**src/rtl/arashi_pkg.sv**
```systemverilog
// Shared definitions for the arashi thread cache/arbiter and its return-path
// dispatcher: thread count derivation and the common word/thread-id types.
package arashi_pkg;

    localparam int ARASHI_DATA_WIDTH       = 32;
    localparam int ARASHI_THREAD_NUM_WIDTH = 2;
    localparam int ARASHI_DEPTH_WIDTH      = 1;

    // Number of threads addressed by a thread id of the given width.
    function automatic int thread_count(input int tid_width);
        return 1 << tid_width;
    endfunction

    localparam int ARASHI_THREAD_NUM = thread_count(ARASHI_THREAD_NUM_WIDTH);

    typedef logic [ARASHI_THREAD_NUM_WIDTH-1:0] tid_t;
    typedef logic [ARASHI_DATA_WIDTH-1:0]       data_t;

endpackage

```
**src/rtl/arashi_thread_fifo.sv**
```systemverilog
// Small per-thread FIFO. The head word is read straight from the storage
// array so a word pushed into an empty FIFO is visible on the next cycle.
// A full FIFO never accepts a push, even when popped in the same cycle.
module arashi_thread_fifo
    import arashi_pkg::*;
#(
    parameter int DATA_WIDTH  = ARASHI_DATA_WIDTH,
    parameter int DEPTH_WIDTH = ARASHI_DEPTH_WIDTH
) (
    input  logic                  clk,
    input  logic                  rstn,
    input  logic                  push,
    input  logic [DATA_WIDTH-1:0] push_data,
    input  logic                  pop,
    output logic                  full,
    output logic                  empty,
    output logic [DATA_WIDTH-1:0] head_data
);

    localparam int DEPTH = 1 << DEPTH_WIDTH;

    logic [DEPTH_WIDTH-1:0] wr_ptr_q, wr_ptr_d;
    logic [DEPTH_WIDTH-1:0] rd_ptr_q, rd_ptr_d;
    logic [DEPTH_WIDTH:0]   count_q,  count_d;
    logic                   push_ok;
    logic                   pop_ok;

    // Word storage; deliberately not reset, only pointers/count are.
    logic [DATA_WIDTH-1:0]  store_q [DEPTH];

    assign full      = (count_q == (DEPTH_WIDTH+1)'(DEPTH));
    assign empty     = (count_q == '0);
    assign head_data = store_q[rd_ptr_q];

    // Pointer and occupancy update; push is judged on the pre-pop count.
    always_comb begin
        push_ok  = push & ~full;
        pop_ok   = pop & ~empty;
        wr_ptr_d = wr_ptr_q;
        rd_ptr_d = rd_ptr_q;
        count_d  = count_q;
        if (push_ok) begin
            wr_ptr_d = wr_ptr_q + 1'b1;
        end
        if (pop_ok) begin
            rd_ptr_d = rd_ptr_q + 1'b1;
        end
        case ({push_ok, pop_ok})
            2'b10:   count_d = count_q + 1'b1;
            2'b01:   count_d = count_q - 1'b1;
            default: count_d = count_q;
        endcase
    end

    // Control state register with synchronous active-low clear.
    always_ff @(posedge clk) begin
        if (!rstn) begin
            wr_ptr_q <= '0;
            rd_ptr_q <= '0;
            count_q  <= '0;
        end else begin
            wr_ptr_q <= wr_ptr_d;
            rd_ptr_q <= rd_ptr_d;
            count_q  <= count_d;
        end
    end

    // Storage write at the current write pointer.
    always_ff @(posedge clk) begin
        if (push_ok) begin
            store_q[wr_ptr_q] <= push_data;
        end
    end

endmodule

```
**src/rtl/arashi_dispatch.sv**
```systemverilog
// Return-path dispatcher: demultiplexes one tagged memory response stream
// into per-thread FIFOs, each drained by its own valid/ready consumer.
// Backpressure for the addressed thread is presented on mem_ready.
module arashi_dispatch
    import arashi_pkg::*;
#(
    parameter int DATA_WIDTH       = ARASHI_DATA_WIDTH,
    parameter int THREAD_NUM_WIDTH = ARASHI_THREAD_NUM_WIDTH,
    parameter int DEPTH_WIDTH      = ARASHI_DEPTH_WIDTH,
    parameter int THREAD_NUM       = thread_count(THREAD_NUM_WIDTH)
) (
    input  logic                             clk,
    input  logic                             rstn,
    input  logic                             mem_valid,
    input  logic [THREAD_NUM_WIDTH-1:0]      mem_tid,
    input  logic [DATA_WIDTH-1:0]            mem_data,
    output logic                             mem_ready,
    input  logic [THREAD_NUM-1:0]            t_ready,
    output logic [THREAD_NUM-1:0]            t_valid,
    output logic [DATA_WIDTH*THREAD_NUM-1:0] data_out,
    output logic                             busy
);

    logic [THREAD_NUM-1:0] full_vec;
    logic [THREAD_NUM-1:0] empty_vec;
    logic [THREAD_NUM-1:0] push_vec;
    logic                  accept;

    // Readiness depends only on the addressed thread's registered count.
    always_comb begin
        mem_ready = ~full_vec[mem_tid];
        accept    = mem_valid & mem_ready;
    end

    // Activity flag derived purely from registered FIFO state.
    always_comb begin
        busy    = |(~empty_vec);
        t_valid = ~empty_vec;
    end

    for (genvar gi = 0; gi < THREAD_NUM; gi++) begin : g_thread
        assign push_vec[gi] = accept & (mem_tid == THREAD_NUM_WIDTH'(gi));

        arashi_thread_fifo #(
            .DATA_WIDTH  (DATA_WIDTH),
            .DEPTH_WIDTH (DEPTH_WIDTH)
        ) u_fifo (
            .clk       (clk),
            .rstn      (rstn),
            .push      (push_vec[gi]),
            .push_data (mem_data),
            .pop       (t_ready[gi]),
            .full      (full_vec[gi]),
            .empty     (empty_vec[gi]),
            .head_data (data_out[DATA_WIDTH*gi +: DATA_WIDTH])
        );
    end

endmodule

```
**config.mk**
```make
export PLATFORM = asap7
export DESIGN_NAME = arashi_dispatch
export DESIGN_NICKNAME = d
export VERILOG_FILES = /design/src/rtl/arashi_pkg.sv /design/src/rtl/arashi_thread_fifo.sv /design/src/rtl/arashi_dispatch.sv
export SDC_FILE = /design/constraint.sdc
export NUM_CORES = 1
export LEC_CHECK = 0
export BUFFER_PORTS_ARGS = -buffer_cell BUFx4_ASAP7_75t_R
export CAP_MARGIN = 20
export CORE_ASPECT_RATIO = 1.5
export CORE_MARGIN = 1.2
export CORE_UTILIZATION = 36
export CORNER = BC
export CTS_BUF_LIST = BUFx4_ASAP7_75t_R BUFx8_ASAP7_75t_R
export DETAILED_ROUTE_END_ITERATION = 10
export GPL_ROUTABILITY_DRIVEN = 0
export GPL_TIMING_DRIVEN = 1
export PLACE_DENSITY_LB_ADDON = 0.12
export SETUP_SLACK_MARGIN = 30.0
export SLEW_MARGIN = 10
export SYNTH_ARGS = -nofsm -noshare
export SYNTH_HDL_FRONTEND = slang
export SYNTH_HIERARCHICAL = 1
export SYNTH_MINIMUM_KEEP_SIZE = 0
export SYNTH_SLANG_ARGS = --single-unit
export TNS_END_PERCENT = 20
```
**constraint.sdc**
```tcl
# times in ps, capacitances in fF
create_clock -name clk -period 510 [get_ports clk]
set_input_delay 0 -clock clk [delete_from_list [all_inputs] [get_ports clk]]
set_output_delay 0 -clock clk [all_outputs]
set_load 5 [all_outputs]
```
==> key figures <==
CTS
  • Num CTS Buffers: 31
  • Num Clock Sinks: 276
  • Hold_buf cts: 156
  • Post-CTS Resized: 0
  • Max Root-Sink Buffers: 3
  • CTS clk-pin slew, worst paths: 12 ps
  • Setup bufs post-CTS: 0
  • CTS root buf: BUFx8
  • CTS tree: built
  • CTS H-tree depth: 1
  • Worst skew pair latency: 66 ps

Power
  • Pwr Total: 2.958 mW
  • P_leak: 127.4 nW
  • Part of the power in registers: 0.437
  • PwrDens: 13900 mW/mm2
  • Clk network pwr share: 0.235
  • Power Internal: 2.111 mW
  • Maximum vdd ir drop: 3.207 mV
  • Switch Pwr: 0.8477 mW
  • Logic pwr share: 0.328
  • Sw Ratio: 0.2865

Synth
  • Main area contributors after synthesis: DFFHQNx1 (44%), AO21x2 (12%), NOR2x1 (12%)
  • Asr flop ratio synth: 0
  • Register area share after synthesis: 0.4426
  • Synth Instances: 1380
  • Most instantiated cells after synthesis: DFFHQNx1 (276), NOR2x1 (257), AO21x2 (221)
  • Count leader, synth: DFFHQNx1
  • Synth Warn #: 36
  • Main synth FF type: DFFHQNx1
  • Syn Area/Cell: 0.1318 um2
  • Seq cells post-synth: 276
  • Yosys top cell by area: DFFHQNx1
  • Net Count, Synth: 1421
  • Synthesized area: 181.8 um2
  • Top cell type's share of synthesized area: 0.4426
  • Distinct cells, synth: 23

Critical path
  • CP arrival: 388 ps
  • Worst-path maximum fanout: 64
  • Worst EP required: 569 ps
  • Critical path class: reg2reg
  • Worst Setup Start Kind: register
  • Worst-case reg-to-reg path depth: 8
  • Critical Path End Type: register

Timing
  • RSZ-0062 raised after global routing: no
  • Endpoints failing setup: 0
  • FMAX: 3044 MHz
  • Setup TNS: 0 ps
  • Worst-Margin Slew: 259.5 ps
  • Final Hold Fails: 0
  • Slew Viols, Final: 0
  • Tmin final: 328.5 ps
  • Max-slew headroom: 0.1890
  • Hold slack: 2.617 ps
  • Clock skew: 5.990 ps
  • Final worst slack: 181.5 ps
  • Final period utilization: 0.6442

Die
  • Initial Util: 0.3643
  • Site Rows: 101
  • Die Area: 620.9 um2
  • Ports: 175
  • Core area: 499.2 um2
  • Die Width: 20.75 um
  • Die height: 29.93 um

Placed design
  • Placed inst area: 193.1 um2
  • Post-DP HPWL: 2.520 mm
  • Setup WS pre-CTS: 204.3 ps
  • # port buffers: 174

Global routing
  • Vias in the first global route: 10850
  • First-pass GRT wire length: 5.796 mm
  • Largest net degree at the start of global routing: 65
  • All-Layer GR Usage: 0.07207
  • Overflow after GRT: 0

Drt
  • Vias per cell: 6.170
  • TritonRoute pass-1 iters: 3
  • Via count: 11630
  • Wire per inst: 1.998 um
  • Routed wire length: 3.767 mm
  • Drc violations: 0
  • Initial DRC count: 181
  • Final ANT Viol Nets: 0

Layout
  • Area growth syn-to-layout: 17.01%
  • Final instance area: 212.8 um2
  • Share of post-route cells with drive strength above 1: 0.4854
  • Nets@finish: 1702
  • Antenna Cells: 0

Outcome
  • Status: finished, final reports clean

Run
  • Max-cap viol count: 0

Worst hold path
  • Worst hold path depth: 5
  • Hold Crit Class: in2reg
[cells by family after synthesis]
| kind of cell | synth area share |
|---|---|
| AOI/OAI and AO/OA | 0.2364 |
| buffers and inverters | 0.1090 |
| DFF | 0.4426 |
| and+or+nand+nor | 0.2085 |
| xor gates and xnor gates | 0.003528 |
[worst max-delay path, stage by stage (launching register included)]
cell,delay (ps)
DFFHQNx1,49
INVx1,14
AND2x2,23
NOR2x1,10
AND3x1,32
OA211x2,96
NOR2x1,21
AO21x2,23
BUFx2,14
[area by class of cell]
type | instances | area [um2]
fill | 2560 | 286.4
multi-input combinational | 858 | 81.55
sequential | 276 | 80.54
timing repair buffer | 332 | 29.31
clock buffer | 54 | 8.281
inverter | 162 | 7.159
tap | 202 | 5.890
clock inverter | 1 | 0.05832
[metal layers]
metal | track usage | wire, um | vias up
M7 | 0 | 0 | -
M6 | 0 | 0 | 0
M5 | 0.01641 | 108 | 0
M4 | 0.01771 | 218 | 113
M2 | 0.1495 | 1469 | 6184
M1 | - | - | 4941
M3 | 0.1637 | 1970 | 392
[sequential cells by signal (all words and copies together) (netlist names), named ones only]
| register | cells |
|---|---|
| g_thread.u_fifo/rd_ptr_q | 4 |
| g_thread.u_fifo/wr_ptr_q | 4 |
| g_thread.u_fifo/store_q | 256 |
| g_thread.u_fifo/count_q | 8 |
[final timing paths]
path / to / from / slack, ps
setup / recovery: g_thread[1].u_fifo/store_q[1][26] / g_thread[1].u_fifo/count_q[1] / 181
setup reg to reg: g_thread[1].u_fifo/store_q[1][26] / g_thread[1].u_fifo/count_q[1] / 181
hold / removal: g_thread[3].u_fifo/store_q[1][31] / mem_data[31] / 3
hold reg to reg: g_thread[3].u_fifo/store_q[0][12] / g_thread[3].u_fifo/store_q[0][12] / 49
[power by group through the flow]
stage	Combinational [mW]	Sequential, mW	Clock [mW]
finish	0.972	1.29	0.695
global route	1.02	1.30	0.736
CTS	0.981	1.29	0.709
detailed placement	0.933	1.32	0
global placement	0.930	1.32	0
floorplan	0.737	1.29	0
[cells in the final DEF (no fill, tap or decap), drive strengths merged]
cell type / count
BUF: 386
DFFHQN: 276
AO21: 258
NOR2: 257
INV: 163
OA21: 148
NAND2: 129
AND2: 28
OA211: 13
OR4: 5
AND3: 5
OR2: 4
XOR2: 4
AO221: 4
AND4: 3
[stage by stage]
step,util,std cells
6_report,0.4262,1885
3_5_place_dp,0.3868,1674
3_3_place_gp,0.3868,1674
2_1_floorplan,-,1380
5_1_grt,0.4262,1885
4_1_cts,0.4262,1885
Note: power is estimated with default switching activity, not from simulation.
